[src/rtl/pipe_ctrl_pkg.sv]
// Shared types and constants for the pipeline hazard/exception controller.
package pipe_ctrl_pkg;

    typedef enum logic [0:0] {
        RUN   = 1'b0,
        FLUSH = 1'b1
    } state_t;

    localparam logic [31:0] ERET_CODE  = 32'h0000_000e;
    localparam logic [31:0] EXC_OFFSET = 32'h0000_0180;

    localparam int STG_PC  = 0;
    localparam int STG_IF  = 1;
    localparam int STG_ID  = 2;
    localparam int STG_EXE = 3;
    localparam int STG_MEM = 4;
    localparam int STG_WB  = 5;

endpackage

[src/rtl/pipe_ctrl_sat_counter.sv]
// Saturating up-counter with synchronous clear; holds at MAX instead of wrapping.
module sat_counter #(
    parameter int W = 32,
    parameter logic [W-1:0] MAX = {W{1'b1}}
) (
    input  logic         clk,
    input  logic         rst,
    input  logic         clr,
    input  logic         inc,
    output logic [W-1:0] count
);

    logic [W-1:0] count_r;

    // Count register: reset and clear win over increment, saturate at MAX.
    always_ff @(posedge clk) begin
        if (rst) begin
            count_r <= {W{1'b0}};
        end else if (clr) begin
            count_r <= {W{1'b0}};
        end else if (inc && (count_r != MAX)) begin
            count_r <= count_r + W'(1'b1);
        end else begin
            count_r <= count_r;
        end
    end

    assign count = count_r;

endmodule

[src/rtl/pipe_ctrl.sv]
// Pipeline hazard/exception controller: cumulative stall vector, flush pulse
// with PC redirect, saturating debug counters and a sticky stall watchdog.
module pipe_ctrl
    import pipe_ctrl_pkg::*;
#(
    parameter int NSTAGE = 6,
    parameter int XLEN = 32,
    parameter int FLUSH_HOLD = 1,
    parameter int STALL_MAX = 1024,
    parameter int CNT_W = 32,
    parameter logic [XLEN-1:0] RESET_VEC = 32'h8000_0000
) (
    input  logic              clk,
    input  logic              rst,
    input  logic [NSTAGE-1:0] stall_req,
    input  logic              exc_valid,
    input  logic [XLEN-1:0]   exc_type,
    input  logic [XLEN-1:0]   cp0_epc,
    input  logic [XLEN-1:0]   cp0_ebase,
    output logic [NSTAGE-1:0] stall,
    output logic              flush,
    output logic              redirect_valid,
    output logic [XLEN-1:0]   redirect_pc,
    output logic [CNT_W-1:0]  stall_cycles,
    output logic [CNT_W-1:0]  flush_count,
    output logic              stall_timeout
);

    localparam int HW  = $clog2(FLUSH_HOLD + 1);
    localparam int WDW = $clog2(STALL_MAX + 1);

    state_t            state_r, next_state_s;
    logic [HW-1:0]     hold_r, hold_next_s;
    logic [NSTAGE-1:0] thermo_s, stall_s;
    logic              flush_s, redirect_valid_s, accept_s, stall_any_s;
    logic [XLEN-1:0]   redirect_pc_s;
    logic [WDW-1:0]    wd_count_s;
    logic              timeout_r;

    // Highest requesting stage stalls itself and every stage behind it.
    always_comb begin
        logic acc_v;
        acc_v    = 1'b0;
        thermo_s = {NSTAGE{1'b0}};
        for (int i = NSTAGE - 1; i >= STG_PC; i--) begin
            acc_v       = acc_v | stall_req[i];
            thermo_s[i] = acc_v;
        end
    end

    // Next-state and output decode; reset masks every output.
    always_comb begin
        next_state_s     = state_r;
        hold_next_s      = hold_r;
        stall_s          = {NSTAGE{1'b0}};
        flush_s          = 1'b0;
        redirect_valid_s = 1'b0;
        redirect_pc_s    = RESET_VEC;
        accept_s         = 1'b0;
        if (rst) begin
            next_state_s = RUN;
            hold_next_s  = {HW{1'b0}};
        end else begin
            case (state_r)
                RUN: begin
                    if (exc_valid) begin
                        accept_s         = 1'b1;
                        flush_s          = 1'b1;
                        redirect_valid_s = 1'b1;
                        if (exc_type == XLEN'(ERET_CODE)) begin
                            redirect_pc_s = cp0_epc;
                        end else begin
                            redirect_pc_s = cp0_ebase + XLEN'(EXC_OFFSET);
                        end
                        if (FLUSH_HOLD > 1) begin
                            next_state_s = FLUSH;
                            hold_next_s  = HW'(FLUSH_HOLD - 1);
                        end else begin
                            next_state_s = RUN;
                        end
                    end else begin
                        stall_s = thermo_s;
                    end
                end
                FLUSH: begin
                    flush_s     = 1'b1;
                    hold_next_s = hold_r - HW'(1'b1);
                    if (hold_r == HW'(1'b1)) begin
                        next_state_s = RUN;
                    end else begin
                        next_state_s = FLUSH;
                    end
                end
                default: begin
                    next_state_s = RUN;
                    hold_next_s  = {HW{1'b0}};
                end
            endcase
        end
    end

    // State and flush-hold registers.
    always_ff @(posedge clk) begin
        if (rst) begin
            state_r <= RUN;
            hold_r  <= {HW{1'b0}};
        end else begin
            state_r <= next_state_s;
            hold_r  <= hold_next_s;
        end
    end

    assign stall_any_s = |stall_s;

    sat_counter #(.W(CNT_W)) u_stall_cnt (
        .clk(clk), .rst(rst), .clr(1'b0), .inc(stall_any_s), .count(stall_cycles)
    );

    sat_counter #(.W(CNT_W)) u_flush_cnt (
        .clk(clk), .rst(rst), .clr(1'b0), .inc(accept_s), .count(flush_count)
    );

    // Run-length of consecutive stalled cycles; any free cycle restarts it.
    sat_counter #(.W(WDW), .MAX(WDW'(STALL_MAX))) u_wd_cnt (
        .clk(clk), .rst(rst), .clr(~stall_any_s), .inc(stall_any_s), .count(wd_count_s)
    );

    // Sticky timeout sets on the same edge the run counter reaches STALL_MAX.
    always_ff @(posedge clk) begin
        if (rst) begin
            timeout_r <= 1'b0;
        end else if (stall_any_s && (wd_count_s >= WDW'(STALL_MAX - 1))) begin
            timeout_r <= 1'b1;
        end else begin
            timeout_r <= timeout_r;
        end
    end

    assign stall          = stall_s;
    assign flush          = flush_s;
    assign redirect_valid = redirect_valid_s;
    assign redirect_pc    = redirect_pc_s;
    assign stall_timeout  = timeout_r;

endmodule

[config.mk]
export PLATFORM = asap7
export DESIGN_NAME = pipe_ctrl
export DESIGN_NICKNAME = d
export VERILOG_FILES = /design/src/rtl/pipe_ctrl_pkg.sv /design/src/rtl/pipe_ctrl_sat_counter.sv /design/src/rtl/pipe_ctrl.sv
export SDC_FILE = /design/constraint.sdc
export NUM_CORES = 1
export LEC_CHECK = 0
export ABC_AREA = 1
export BUFFER_PORTS_ARGS = -buffer_cell BUFx2_ASAP7_75t_R
export CAP_MARGIN = 25
export CORE_MARGIN = 2
export CORE_UTILIZATION = 56
export CORNER = WC
export CTS_BUF_LIST = BUFx4_ASAP7_75t_R
export DETAILED_ROUTE_END_ITERATION = 8
export HOLD_SLACK_MARGIN = 6.0
export PLACE_DENSITY = 0.87
export REMOVE_ABC_BUFFERS = 1
export SYNTH_ARGS = -nofsm -noshare
export SYNTH_HDL_FRONTEND = slang
export SYNTH_SLANG_ARGS = --single-unit
[constraint.sdc]
# times in ps, capacitances in fF
create_clock -name clk -period 520 [get_ports clk]
set_input_delay 0 -clock clk [delete_from_list [all_inputs] [get_ports clk]]
set_output_delay 0 -clock clk [all_outputs]
set_load 2 [all_outputs]
[asap7_excerpts/config.mk]
# Excerpt of asap7/config.mk
# A value set with ?= is a default, which the design's own settings replace.
export DONT_USE_CELLS          = *x1p*_ASAP7* *xp*_ASAP7*
export DONT_USE_CELLS          += SDF* ICG*
export PLACE_DENSITY ?= 0.60
export MIN_ROUTING_LAYER       ?= M2
export MIN_CLK_ROUTING_LAYER   ?= M4
export MAX_ROUTING_LAYER       ?= M7
[asap7_excerpts/tech.lef]
# Excerpt of asap7/lef/asap7_tech_1x_201209.lef
LAYER M2
  TYPE ROUTING ;
  DIRECTION HORIZONTAL ;
  WIDTH 0.018 ;
  PITCH 0.045 0.036 ;
END M2
LAYER M3
  TYPE ROUTING ;
  DIRECTION VERTICAL ;
  PITCH 0.036 ;
  WIDTH 0.018 ;
END M3
LAYER M4
  TYPE ROUTING ;
  DIRECTION HORIZONTAL ;
  PITCH 0.048 ;
  WIDTH 0.024 ;
END M4
LAYER M5
  TYPE ROUTING ;
  DIRECTION VERTICAL ;
  PITCH 0.048 ;
  WIDTH 0.024 ;
END M5
LAYER M6
  TYPE ROUTING ;
  DIRECTION HORIZONTAL ;
  PITCH 0.064 ;
  WIDTH 0.032 ;
END M6
LAYER M7
  TYPE ROUTING ;
  DIRECTION VERTICAL ;
  PITCH 0.064 ;
  WIDTH 0.032 ;
  TYPE ROUTING ;
  DIRECTION VERTICAL ;
END M7
# Excerpt of asap7/lef/asap7sc7p5t_28_R_1x_220121a.lef
SITE asap7sc7p5t
  CLASS CORE ;
  SIZE 0.054 BY 0.270 ;
END asap7sc7p5t
[asap7_excerpts/setRC.tcl]
# Excerpt of asap7/setRC.tcl
# kohm/um and fF/um, for estimates until the routed wires are extracted.
set_layer_rc -layer M2 -resistance 4.62311E-02 -capacitance 1.84542E-01
set_layer_rc -layer M3 -resistance 3.63251E-02 -capacitance 1.53955E-01
set_layer_rc -layer M4 -resistance 2.03083E-02 -capacitance 1.89434E-01
set_layer_rc -layer M5 -resistance 1.93005E-02 -capacitance 1.71593E-01
set_layer_rc -layer M6 -resistance 1.18619E-02 -capacitance 1.76146E-01
set_layer_rc -layer M7 -resistance 1.25311E-02 -capacitance 1.47030E-01
set_wire_rc -signal -resistance 3.23151E-02 -capacitance 1.73323E-01
set_wire_rc -clock -resistance 5.13971E-02 -capacitance 1.44549E-01
[asap7_excerpts/cells.lib]
/* Parts of the Liberty data used for synthesis and timing (excerpt, values as in the source).
   Cells: for some kinds of gate, the type with the most instances after synthesis of run 1. It also
   covers part of the worst setup path after layout of run 1. Delay tables are given for some arcs
   of that path, cut to the rows and columns near its slews and loads. All files have the units and
   conditions of the first. Everything else is left out. */
/* asap7/lib/NLDM/asap7sc7p5t_AO_RVT_SS_nldm_211120.lib.gz */
library (asap7sc7p5t_AO_RVT_SS_nldm_211120) {
  delay_model : table_lookup;
  capacitive_load_unit (1,ff);
  leakage_power_unit : "1pW";
  time_unit : "1ps";
  voltage_unit : "1V";
  nom_temperature : 100;
  nom_voltage : 0.63;
  operating_conditions (PVT_0P63V_100C) {
    process : 1;
    temperature : 100;
    voltage : 0.63;
  }
  cell (AOI21x1_ASAP7_75t_R) {
    area : 0.11664;
    leakage_power () {
      value : 1808.77;
    }
    pin (Y) {
      direction : output;
      function : "(!A1 * !B) + (!A2 * !B)";
    }
    pin (A1) {
      direction : input;
      capacitance : 1.02945;
    }
    pin (A2) {
      direction : input;
      capacitance : 0.885352;
    }
    pin (B) {
      direction : input;
      capacitance : 1.06635;
    }
  }
}
/* asap7/lib/NLDM/asap7sc7p5t_INVBUF_RVT_SS_nldm_220122.lib.gz */
library (asap7sc7p5t_INVBUF_RVT_SS_nldm_211120) {
  lu_table_template (delay_template_7x7_x1) {
    variable_1 : input_net_transition;
    variable_2 : total_output_net_capacitance;
  }
  cell (BUFx2_ASAP7_75t_R) {
    area : 0.0729;
    pin (Y) {
      direction : output;
      function : "A";
      timing () {
        related_pin : "A";
        timing_sense : positive_unate;
        timing_type : combinational;
        cell_rise (delay_template_7x7_x1) {
          index_1 ("40, 80, 160");
          index_2 ("5.76, 11.52");
          values ( \
            "51.6744, 70.2806", \
            "62.1418, 80.8792", \
            "76.5867, 95.437" \
          );
        }
      }
    }
    pin (A) {
      direction : input;
      capacitance : 0.5065;
    }
  }
  cell (INVx1_ASAP7_75t_R) {
    area : 0.04374;
    leakage_power () {
      value : 707.158;
    }
    pin (Y) {
      direction : output;
      function : "!A";
    }
    pin (A) {
      direction : input;
      capacitance : 0.578766;
    }
  }
}
/* asap7/lib/NLDM/asap7sc7p5t_SIMPLE_RVT_SS_nldm_211120.lib.gz */
library (asap7sc7p5t_SIMPLE_RVT_SS_nldm_211120) {
  lu_table_template (delay_template_7x7_x1) {
    variable_1 : input_net_transition;
    variable_2 : total_output_net_capacitance;
  }
  cell (AND2x4_ASAP7_75t_R) {
    area : 0.1458;
    pin (Y) {
      direction : output;
      function : "(A * B)";
      timing () {
        related_pin : "A";
        timing_sense : positive_unate;
        timing_type : combinational;
        cell_fall (delay_template_7x7_x1) {
          index_1 ("20, 40, 80");
          index_2 ("2.88, 5.76");
          values ( \
            "33.8165, 38.4801", \
            "41.166, 45.7894", \
            "52.9337, 57.8123" \
          );
        }
      }
    }
    pin (A) {
      direction : input;
      capacitance : 0.952813;
    }
    pin (B) {
      direction : input;
      capacitance : 0.914873;
    }
  }
  cell (NAND2x1_ASAP7_75t_R) {
    area : 0.08748;
    leakage_power () {
      value : 1019.9;
    }
    pin (Y) {
      direction : output;
      function : "(!A) + (!B)";
    }
    pin (A) {
      direction : input;
      capacitance : 0.924899;
    }
    pin (B) {
      direction : input;
      capacitance : 0.924444;
    }
  }
  cell (NAND2x2_ASAP7_75t_R) {
    area : 0.1458;
    pin (Y) {
      direction : output;
      function : "(!A) + (!B)";
      timing () {
        related_pin : "A";
        timing_sense : negative_unate;
        timing_type : combinational;
        cell_rise (delay_template_7x7_x1) {
          index_1 ("40, 80");
          index_2 ("1.44, 2.88, 5.76");
          values ( \
            "26.9107, 32.4294, 42.0363", \
            "36.1558, 43.7543, 56.1302" \
          );
        }
      }
    }
    pin (A) {
      direction : input;
      capacitance : 1.79122;
    }
    pin (B) {
      direction : input;
      capacitance : 1.91095;
    }
  }
  cell (NOR2x1_ASAP7_75t_R) {
    area : 0.08748;
    leakage_power () {
      value : 1352.53;
    }
    pin (Y) {
      direction : output;
      function : "(!A * !B)";
    }
    pin (A) {
      direction : input;
      capacitance : 0.940205;
    }
    pin (B) {
      direction : input;
      capacitance : 0.955654;
    }
  }
  cell (NOR2x2_ASAP7_75t_R) {
    area : 0.1458;
    pin (Y) {
      direction : output;
      function : "(!A * !B)";
      timing () {
        related_pin : "B";
        timing_sense : negative_unate;
        timing_type : combinational;
        cell_rise (delay_template_7x7_x1) {
          index_1 ("20, 40");
          index_2 ("2.88, 5.76, 11.52, 23.04");
          values ( \
            "21.4803, 30.8185, 49.2726, 85.8668", \
            "27.0768, 37.1449, 55.6709, 92.3044" \
          );
        }
      }
    }
    pin (A) {
      direction : input;
      capacitance : 1.81013;
    }
    pin (B) {
      direction : input;
      capacitance : 1.92722;
    }
  }
}
## Use of the excerpt's cells after synthesis of run 1

Cells by type:

| library cell | number | total area (sq um) |
|---|---|---|
| NAND2x1 | 154 | 13.472 |
| NOR2x1 | 147 | 12.860 |
| INVx1 | 116 | 5.074 |
| AOI21x1 | 95 | 11.081 |
| BUFx2 | 16 | 1.166 |
| NOR2x2 | 4 | 0.583 |
| NAND2x2 | 3 | 0.437 |
| AND2x4 | 1 | 0.146 |
| types not in the excerpt (22) | 383 | 57.664 |
| all cells | 919 | 102.483 |

## Slew, load and delay along the final worst setup path of run 1

With extracted wires. A load is pins plus wire; the timer also models wire resistance, so a delay can differ from the table's value at that load.

| start of the path | value |
|---|---|
| kind | flip-flop to flip-flop |
| clock arrival at the launching flip-flop | 94.5 ps |

Arcs:

| library cell | arc | edges | wire delay to the input (ps) | input slew (ps) | fanout | load (fF) | arc delay (ps) |
|---|---|---|---|---|---|---|---|
| DFFHQNx1 | CLK to QN | rise to rise | 0.0 | 37.8 | 4 | 3.77 | 106.9 |
| NOR2x1 | A to Y | rise to fall | 0.5 | 72.5 | 3 | 3.65 | 50.8 |
| NAND2x2 | A to Y | fall to rise | 0.3 | 56.0 | 5 | 5.03 | 44.8 |
| NOR2x1 | A to Y | rise to fall | 0.4 | 54.3 | 2 | 2.10 | 36.0 |
| AND2x4 | A to Y | fall to fall | 0.4 | 37.4 | 3 | 3.46 | 41.1 |
| INVx2 | A to Y | fall to rise | 0.3 | 16.8 | 1 | 1.17 | 12.4 |
| NOR2x1 | A to Y | rise to fall | 0.1 | 13.1 | 1 | 2.05 | 21.5 |
| NOR2x2 | B to Y | fall to rise | 0.2 | 28.6 | 6 | 5.76 | 33.3 |
| BUFx2 | A to Y | rise to rise | 0.2 | 56.3 | 7 | 9.32 | 67.0 |
| OAI21x1 | B to Y | rise to fall | 0.8 | 75.1 | 1 | 1.05 | 29.7 |
| AOI21x1 | A2 to Y | fall to rise | 0.1 | 31.2 | 1 | 0.85 | 22.0 |

| end of the path | value |
|---|---|
| data arrival time | 563.1 ps |
| data required time | 589.4 ps |
| slack | 26.2 ps |

==> impl_metrics.py, run 1 <==
metrics = {
    "outcome": {
        "status": "complete, no violations",
    },
    "finish": {
        "syn2layout_area_growth_pct": 18.7,
        "utilization": 0.684,
        "fin_nets": 1241,
        "antennaDiodeCount": 0,
        "finalNonFillerCells": 1238,
        "post-route-cell-area_um2": 122,
        "drive_gt1_frac": 0.330,
        "fill_cells": 992,
    },
    "synth": {
        "synth_flop_cell": "DFFHQNx1",
        "ys_seq_elements": 78,
        "syn_inst": 919,
        "avgSynthCellArea_um2": 0.112,
        "synthTopCellsByArea": "DFFHQNx1 (22%), NAND2x1 (13%), NOR2x1 (13%)",
        "yosysUniqueCellTypes": 30,
        "netlist_top_cells_count": "NAND2x1 (154), NOR2x1 (147), INVx1 (116), AOI21x1 (95), DFFHQNx1 (78)",
        "ys_seq_area_frac": 0.222,
        "yosysTopAreaCellShare": 0.222,
        "async_reset_ff_frac": 0,
        "yosysMostFrequentCell": "NAND2x1",
        "synth_top_cell_by_area": "DFFHQNx1",
        "syn_area_um2": 102,
        "yosysWarningCount": 1,
    },
    "grt": {
        "track_usage": 0.0944,
        "grt_pass1_wl_um": 3800,
        "first_global_vias": 7633,
        "grt_overflow": 0,
        "grt_max_degree": 53,
    },
    "timing": {
        "tightest_slew_ps": 179,
        "slew_viol_final": 0,
        "fin_crit_sh": 0.950,
        "slew_headroom": 0.442,
        "hold_violations": 0,
        "rsz0062_at_grt": "no",
        "max_freq_ghz": 2.03,
        "skew_ps": 7.19,
        "setup_violations": 0,
        "min_period_ps": 494,
    },
    "pwr": {
        "pwr-share-clk": 0.289,
        "p_leak_nw": 1490,
        "p_per_area_nw_per_um2": 2270,
        "p_switching_uw": 80.6,
        "intPower_uw": 193,
        "p_comb_frac": 0.201,
        "pwr-share-seq": 0.510,
        "switching_share": 0.293,
        "peakVddDrop_v": 0.00113,
    },
    "clocking": {
        "cts_buffers": 9,
        "cts.reportedPaths.clkPinSlew_ps": 38,
        "clockRootBuffer": "BUFx4",
        "htreeDepth": 3,
        "postCtsSetupBuffers": 0,
        "clkSinkCount": 78,
        "tritoncts": "done",
        "clk_latency_ps": 95,
        "clockBufferDepth": 2,
    },
    "worst_setup_path": {
        "r2r-end": "u_stall_cnt.count[28]",
        "path_class": "register to register",
        "critPathMaxFanout": 7,
        "cp.required_ps": 589,
        "critPathArrivalTime_ps": 563,
        "end_kind": "register",
        "crit_end": "u_stall_cnt.count[28]",
        "crit_start": "u_stall_cnt.count[0]",
        "ff2ff_setup_slack_ps": 26,
        "reg2reg_depth": 10,
        "critPathLaunchType": "register",
        "reg2reg_from": "u_stall_cnt.count[0]",
    },
    "routing": {
        "firstDrtPassIters": 4,
        "first_iter_violations": 111,
        "drt-total-wl_um": 2440,
        "wl_per_cell_um": 1.97,
        "drc": 0,
        "viasPerCell": 6.71,
        "ant_nets": 0,
        "vias": 8310,
    },
    "run": {
        "maxCapViolCount": 0,
    },
    "hold_path": {
        "hold_class": "primary input to register",
        "hold_start": "rst",
    },
    "floorplanning": {
        "dieArea_um2": 307,
        "rows": 49,
        "die_w_um": 17.5,
        "initial_core_util": 0.576,
        "fp.dieH_um": 17.5,
        "core-area_um2": 178,
        "io-pin-count": 210,
    },
    "place": {
        "io_buffers": 209,
        "dpl-instance-area_um2": 120,
        "hpwl_um": 2040,
        "dp.cells": 1218,
        "globalplace.congestion": 0.571,
    },
}
## stage by stage
| step | hold slack [ps] | total power, mW | worst slack (ps) | setup TNS [ps] |
|---|---|---|---|---|
| 2_1_floorplan | -8.68 | 0.176 | -520 | -16558 |
| 3_3_place_gp | 68.2 | 0.201 | 44.2 | 0 |
| 3_5_place_dp | 69.6 | 0.201 | 33.4 | 0 |
| 4_1_cts | 9.87 | 0.276 | 32.5 | 0 |
| 5_1_grt | 9.86 | 0.283 | 7.33 | 0 |
| 6_report | 9.74 | 0.276 | 26.2 | 0 |
## how the worst min path moves through the flow
| stage | to | slack, ps | cells after the start |
|---|---|---|---|
| finish | u_flush_cnt.count[8] | 10 | 6 |
| global route | u_flush_cnt.count[8] | 10 | 6 |
| CTS | u_stall_cnt.count[18] | 10 | 6 |
| global placement | u_wd_cnt.count[10] | 68 | 3 |
| floorplan | stall_timeout | -9 | 1 |
| detailed placement | u_stall_cnt.count[18] | 70 | 4 |
## worst max-delay path, stage by stage (launching register included)
cell	delay [ps]
DFFHQNx1	107
NOR2x1	51
NAND2x2	45
NOR2x1	36
AND2x4	41
INVx2	12
NOR2x1	22
NOR2x2	33
BUFx2	67
OAI21x1	30
AOI21x1	22
## repair_timing
action	4_1_cts	5_1_grt
resized for setup	0	0
hold buffers	5	0
hold endpoints to repair	53	0
## cell type report
| cell class | count | area, um^2 | area share |
|---|---|---|---|
| timing repair buffer | 236 | 17.6 | 0.145 |
| multi-input combinational | 690 | 71.6 | 0.589 |
| tap | 98 | 2.86 | 0.0235 |
| clock buffer | 10 | 1.02 | 0.00839 |
| clock inverter | 5 | 0.365 | 0.00300 |
| inverter | 121 | 5.41 | 0.0445 |
| sequential | 78 | 22.7 | 0.187 |
## layer usage
layer / share of wire / routed length, um / global-route usage / up-vias
M1: - / - / - / 3371
M2: 0.40 / 971 / 0.221 / 4347
M3: 0.46 / 1110 / 0.183 / 489
M4: 0.11 / 262 / 0.0298 / 103
M5: 0.039 / 96 / 0.0241 / 0
M6: 0 / 0 / 0 / 0
M7: 0 / 0 / 0 / -
## placed cells by master (no fill, tap or decap), types with 30 or more instances in the layout
cell      count
AND2x2       36
NAND2x1     154
AOI21x1      95
OAI21x1      55
BUFx2       225
INVx1       116
XOR2x2       40
AND3x1       37
DFFHQNx1     78
NOR2x1      147
OA21x2       30
## power by group through the flow
stage	Clock (mW)	Combinational, mW	Sequential, mW
CTS	0.0797	0.0555	0.141
global placement	0	0.0544	0.146
finish	0.0796	0.0554	0.141
global route	0.0841	0.0580	0.140
floorplan	0	0.0299	0.146
detailed placement	0	0.0548	0.146
## logic make-up (layout without fill, tap and decap cells)
| kind of cell | count (synthesis) | count (layout) | synth area share |
|---|---|---|---|
| XOR/XNOR | 46 | 46 | 0.0720 |
| AO/OA/AOI/OAI | 198 | 198 | 0.217 |
| flip-flops | 78 | 78 | 0.222 |
| buffers and inverters | 151 | 372 | 0.0795 |
| AND/OR/NAND/NOR | 446 | 446 | 0.410 |
## sequential cells by signal, indices dropped and copies added (netlist names)
register / cells
u_flush_cnt.count: 32
u_stall_cnt.count: 32
u_wd_cnt.count: 11
hold_r: 1
stall_timeout: 1
state_r: 1
Note: power is estimated with default switching activity, not from simulation.
==> run 2, diff against run 1 <==
- clock period: 520 -> 500 ps (I/O delays scaled with it)
==> run 2 against run 1 <==
Core utilization rose by 0.79 points. First-iteration DRC count rose by 24%. Sequential share of layout area fell by 0.21 points. Clock skew rose by 0.95 ps. Cell count rose by 1.2%. Clock-buffer cell count fell by 1. Critical path depth did not move. Critical path type unchanged. Largest cell class unchanged.
==> impl_metrics.py, run 2 (synthesis gave the netlist of run 1 again) <==
metrics = {
    "worst_setup_path": {
        "critPathArrivalTime_ps": 553,
        "slowest_delay_ps": 104,
        "path_class": "register to register",
        "critPathLaunchType": "register",
        "critPathMaxFanout": 19,
        "end_kind": "register",
        "worst_path_max_delay_cell": "DFFHQNx1",
        "path_cells": "NOR2x1, NAND2x1, NOR2x1, NAND2x1, NOR2x1, AOI21x1, BUFx6f, INVx5, AO21x1, NOR2x1",
        "cp_common_cell": "NOR2x1",
        "cp.required_ps": 574,
    },
    "finish": {
        "antennaDiodeCount": 0,
        "syn2layout_area_growth_pct": 20.0,
        "multi_input_area_um2": 71.6,
        "fill_cells": 975,
        "drive_gt1_frac": 0.339,
        "final_common_cell": "BUFx2",
        "seq_area_um2": 22.7,
        "fin_nets": 1255,
        "layout_common_cells": "BUFx2 (242), NAND2x1 (154), NOR2x1 (147), INVx1 (116), AOI21x1 (95)",
    },
    "grt": {
        "first_global_vias": 7674,
        "track_usage": 0.0957,
        "grt_max_degree": 33,
        "grt-busiest-layer": "M2",
        "gr-usage-m2": 0.217,
        "m3_usage": 0.184,
        "grt_pass1_wl_um": 3840,
        "use_m4": 0.0361,
        "grt_overflow": 0,
    },
    "routing": {
        "ant_nets": 0,
        "drc": 0,
        "firstDrtPassIters": 4,
        "first_iter_violations": 138,
        "m2Wirelength_um": 943,
        "wl_per_cell_um": 1.98,
        "vias": 8340,
        "routed-wl-m4_um": 305,
        "viasPerCell": 6.66,
        "wl_m3_um": 1110,
        "drt-total-wl_um": 2480,
    },
    "pwr": {
        "p_per_area_nw_per_um2": 2370,
        "p_leak_nw": 1520,
        "peakVddDrop_v": 0.000997,
        "total_power_uw": 291,
    },
    "run": {
        "maxCapViolCount": 0,
    },
    "floorplanning": {
        "core-area_um2": 178,
        "die_w_um": 17.5,
        "io-pin-count": 210,
        "initial_core_util": 0.576,
        "fp.dieH_um": 17.5,
        "rows": 49,
        "dieArea_um2": 307,
    },
    "timing": {
        "slew_viol_final": 0,
        "fin_crit_sh": 0.958,
        "skew_ps": 8.14,
        "min_period_ps": 479,
        "hold_violations": 0,
        "setup_violations": 0,
        "rsz0062_at_grt": "no",
        "fin_hold_ws_ps": 8.06,
        "max_freq_ghz": 2.09,
        "slew_headroom": 0.294,
        "tightest_slew_ps": 226,
    },
    "hold_path": {
        "hold_class": "primary input to register",
    },
    "place": {
        "hpwl_um": 2060,
        "io_buffers": 209,
        "globalplace.congestion": 0.574,
    },
    "clocking": {
        "tritoncts": "done",
        "clockBufferDepth": 2,
        "htreeDepth": 3,
        "clkSinkCount": 78,
        "cts.reportedPaths.clkPinSlew_ps": 42,
        "clockRootBuffer": "BUFx4",
        "clk_latency_ps": 98,
        "cts_buffers": 9,
    },
    "outcome": {
        "status": "complete, no violations",
    },
}
-- run 2: worst paths after layout --
check | depth (start not counted) | slack (ps) | start | end
hold / removal | 6 | 8 | rst | u_flush_cnt.count[8]
hold reg to reg | 1 | 80 | stall_timeout | stall_timeout
setup reg to reg | 10 | 21 | u_flush_cnt.count[16] | u_flush_cnt.count[0]
setup / recovery | 10 | 21 | u_flush_cnt.count[16] | u_flush_cnt.count[0]
-- run 2: per-stage QoR --
stage,setup TNS (ps),setup WS (ps),area [um^2],instances,util
2_1_floorplan,-17998,-540,99.7,889,-
3_3_place_gp,0,25.1,120,1222,0.675
3_5_place_dp,0,14.9,120,1222,0.675
4_1_cts,0,4.75,122,1245,0.688
5_1_grt,0,3.23,123,1253,0.692
6_report,0,20.9,123,1253,0.692
-- run 2: report_power, final --
part           internal, mW  total, mW  switching (mW)
logic                0.0248     0.0577          0.0316
clock network        0.0309     0.0874          0.0564
registers             0.145      0.146        0.000574
-- run 2: routing by layer --
layer / vias up / share of wire
M1: 3400 / -
M2: 4318 / 0.38
M3: 524 / 0.45
M4: 98 / 0.12
M5: 0 / 0.047
M6: 0 / 0
M7: - / 0
-- run 2: worst max-delay path, delay by kind of cell (launching register included) --
family,cells,cell delay (ps)
flip-flops,1,104
AO/OA/AOI/OAI,2,76
AND/OR/NAND/NOR,6,178
buffers and inverters,2,92
-- run 2: what timing repair did --
| item | 4_1_cts | 5_1_grt |
|---|---|---|
| setup buffers | 0 | 8 |
| endpoints found under the setup margin | 0 | 13 |
| gates resized for setup | 0 | 3 |
| hold buffers | 7 | 0 |
| endpoints found under the hold margin | 24 | 0 |
-- run 2: final cells by class --
class | instances | area share
well taps | 98 | 0.0232
inverters | 121 | 0.0442
flip-flops and latches | 78 | 0.185
multi-input cells | 690 | 0.582
clock buffers | 9 | 0.00747
clock inverters | 7 | 0.00652
repair buffers | 250 | 0.152
==> run 3, diff against run 2 <==
- BUFFER_PORTS_ARGS: -buffer_cell BUFx2_ASAP7_75t_R -> unset
- CORE_UTILIZATION: 56 -> 50
- DONT_BUFFER_PORTS: unset -> 1
- PLACE_DENSITY: 0.87 -> 0.71
- SETUP_SLACK_MARGIN: unset -> 40.0
==> run 3 against run 2 <==
The flow now finishes with violations (hold timing). Sequential power hardly changed. Critical path depth stayed put. Core utilization is 15 points lower. Sequential share of layout area is 2.4 points higher. Die area is 9.2% higher. Cell count is 15% lower. Setup slack better by 29 ps. Critical path type unchanged. Largest cell class unchanged. Highest routed layer unchanged.
==> impl_metrics.py, run 3 (synthesis gave the netlist of run 1 again) <==
metrics = {
    "outcome": {
        "status": "complete, but fails checks",
        "violations": "hold timing",
    },
    "timing": {
        "layout_setup_ws_ps": 49.7,
        "min_period_ps": 450,
        "fin_hold_ws_ps": -108,
        "max_freq_ghz": 2.22,
        "tightest_slew_ps": 183,
        "skew_ps": 7.07,
        "slew_headroom": 0.427,
        "slew_viol_final": 0,
        "hold_violations": 52,
        "rsz0062_at_grt": "no",
        "fin_crit_sh": 0.901,
        "setup_violations": 0,
    },
    "floorplanning": {
        "io-pin-count": 210,
        "initial_core_util": 0.512,
        "fp.dieH_um": 18.3,
        "core-area_um2": 200,
        "rows": 52,
        "die_w_um": 18.3,
        "dieArea_um2": 335,
    },
    "worst_setup_path": {
        "cp_num_buf_inv": 2,
        "slowest_delay_ps": 90,
        "critPathArrivalTime_ps": 526,
        "path_cells": "NOR2x1, NAND2x1, NOR2x1, NAND2x1, NOR2x2, AOI21x1, BUFx6f, BUFx12f, AND2x2, OA21x2",
        "end_kind": "register",
        "path_class": "register to register",
        "cp.required_ps": 576,
        "path_delay_family": "simple AND/OR/NAND/NOR gates",
        "worst_path_max_delay_cell": "DFFHQNx1",
        "critPathLaunchType": "register",
        "critPathMaxFanout": 19,
    },
    "place": {
        "globalplace.congestion": 0.568,
        "dpl-instance-area_um2": 105,
        "dp_slack_ps": 1.33,
        "io_buffers": 0,
        "hpwl_um": 1940,
    },
    "pwr": {
        "p_leak_nw": 1240,
        "peakVddDrop_v": 0.000972,
        "pwr-share-seq": 0.541,
        "total_power_uw": 270,
        "switching_share": 0.285,
        "p_per_area_nw_per_um2": 2480,
        "p_comb_frac": 0.136,
        "pwr-share-clk": 0.324,
        "p_switching_uw": 76.9,
        "intPower_uw": 192,
    },
    "routing": {
        "vias": 7438,
        "first_iter_violations": 91,
        "routed-wl-m4_um": 340,
        "drc": 0,
        "wl_m3_um": 1000,
        "wl_per_cell_um": 2.20,
        "viasPerCell": 7.01,
        "firstDrtPassIters": 4,
        "ant_nets": 0,
        "drt-total-wl_um": 2330,
        "m2Wirelength_um": 860,
    },
    "finish": {
        "layout_common_cells": "NAND2x1 (154), NOR2x1 (145), INVx1 (116), AOI21x1 (95), DFFHQNx1 (78)",
        "syn2layout_area_growth_pct": 6.17,
        "antennaDiodeCount": 0,
        "final_common_cell": "NAND2x1",
        "fin_nets": 1057,
        "drive_gt1_frac": 0.205,
        "post-route-cell-area_um2": 109,
    },
    "clocking": {
        "clk_latency_ps": 95,
        "cts_buffers": 9,
        "htreeDepth": 3,
        "tritoncts": "done",
        "cts.reportedPaths.clkPinSlew_ps": 41,
        "clockRootBuffer": "BUFx4",
        "clockBufferDepth": 2,
        "clkSinkCount": 78,
        "postCtsHoldBufs": 7,
    },
    "grt": {
        "grt_overflow": 0,
        "track_usage": 0.0826,
        "first_global_vias": 6877,
        "grt_max_degree": 54,
        "grt_pass1_wl_um": 3630,
    },
    "hold_path": {
        "hold_class": "primary input to register",
    },
    "run": {
        "maxCapViolCount": 0,
    },
}
==> run 3: cell type report <==
type,count,area [um^2]
clock buffer,10,1.02
clock inverter,6,0.481
fill,1141,91.3
inverter,121,5.42
multi-input combinational,690,71.7
sequential,78,22.7
tap,104,3.03
timing repair buffer,52,4.39
==> run 3: power by group through the flow <==
stage | clock, mW | sequential (mW) | combinational [mW]
detailed placement | 0 | 0.152 | 0.0351
global placement | 0 | 0.152 | 0.0350
global route | 0.0927 | 0.146 | 0.0386
floorplan | 0 | 0.152 | 0.0311
CTS | 0.0887 | 0.146 | 0.0364
finish | 0.0873 | 0.146 | 0.0366
==> run 3: repair_timing <==
action / 4_1_cts / 5_1_grt
resized for setup: 5 / 7
setup buffers: 6 / 8
endpoints found under the hold margin: 75 / 52
pin swaps: 0 / 2
cloned: 0 / 0
endpoints found under the setup margin: 50 / 44
==> run 3: worst paths after layout <==
path                                       startpoint                   end  slack, ps  depth (start not counted)
worst max-delay path            u_flush_cnt.count[17]  u_flush_cnt.count[1]         50                         10
worst min-delay path                              rst  u_stall_cnt.count[9]       -108                          1
worst max register to register  u_flush_cnt.count[17]  u_flush_cnt.count[1]         50                         10
worst min register to register                 hold_r               state_r         87                          1
==> run 3: metrics by stage <==
stage / util / cells / TNS (ps)
floorplan: - / 889 / -17998
CTS: 0.539 / 1053 / 0
detailed placement: 0.526 / 1024 / 0
global route: 0.544 / 1061 / 0
global placement: 0.526 / 1024 / 0
finish: 0.544 / 1061 / 0
==> run 3: per-layer routing <==
layer / part of all wire / global-route usage / up-vias
M7: 0 / 0 / -
M6: 0 / 0 / 0
M5: 0.055 / 0.0290 / 0
M4: 0.15 / 0.0476 / 100
M3: 0.43 / 0.151 / 473
M2: 0.37 / 0.179 / 3861
M1: - / - / 3004
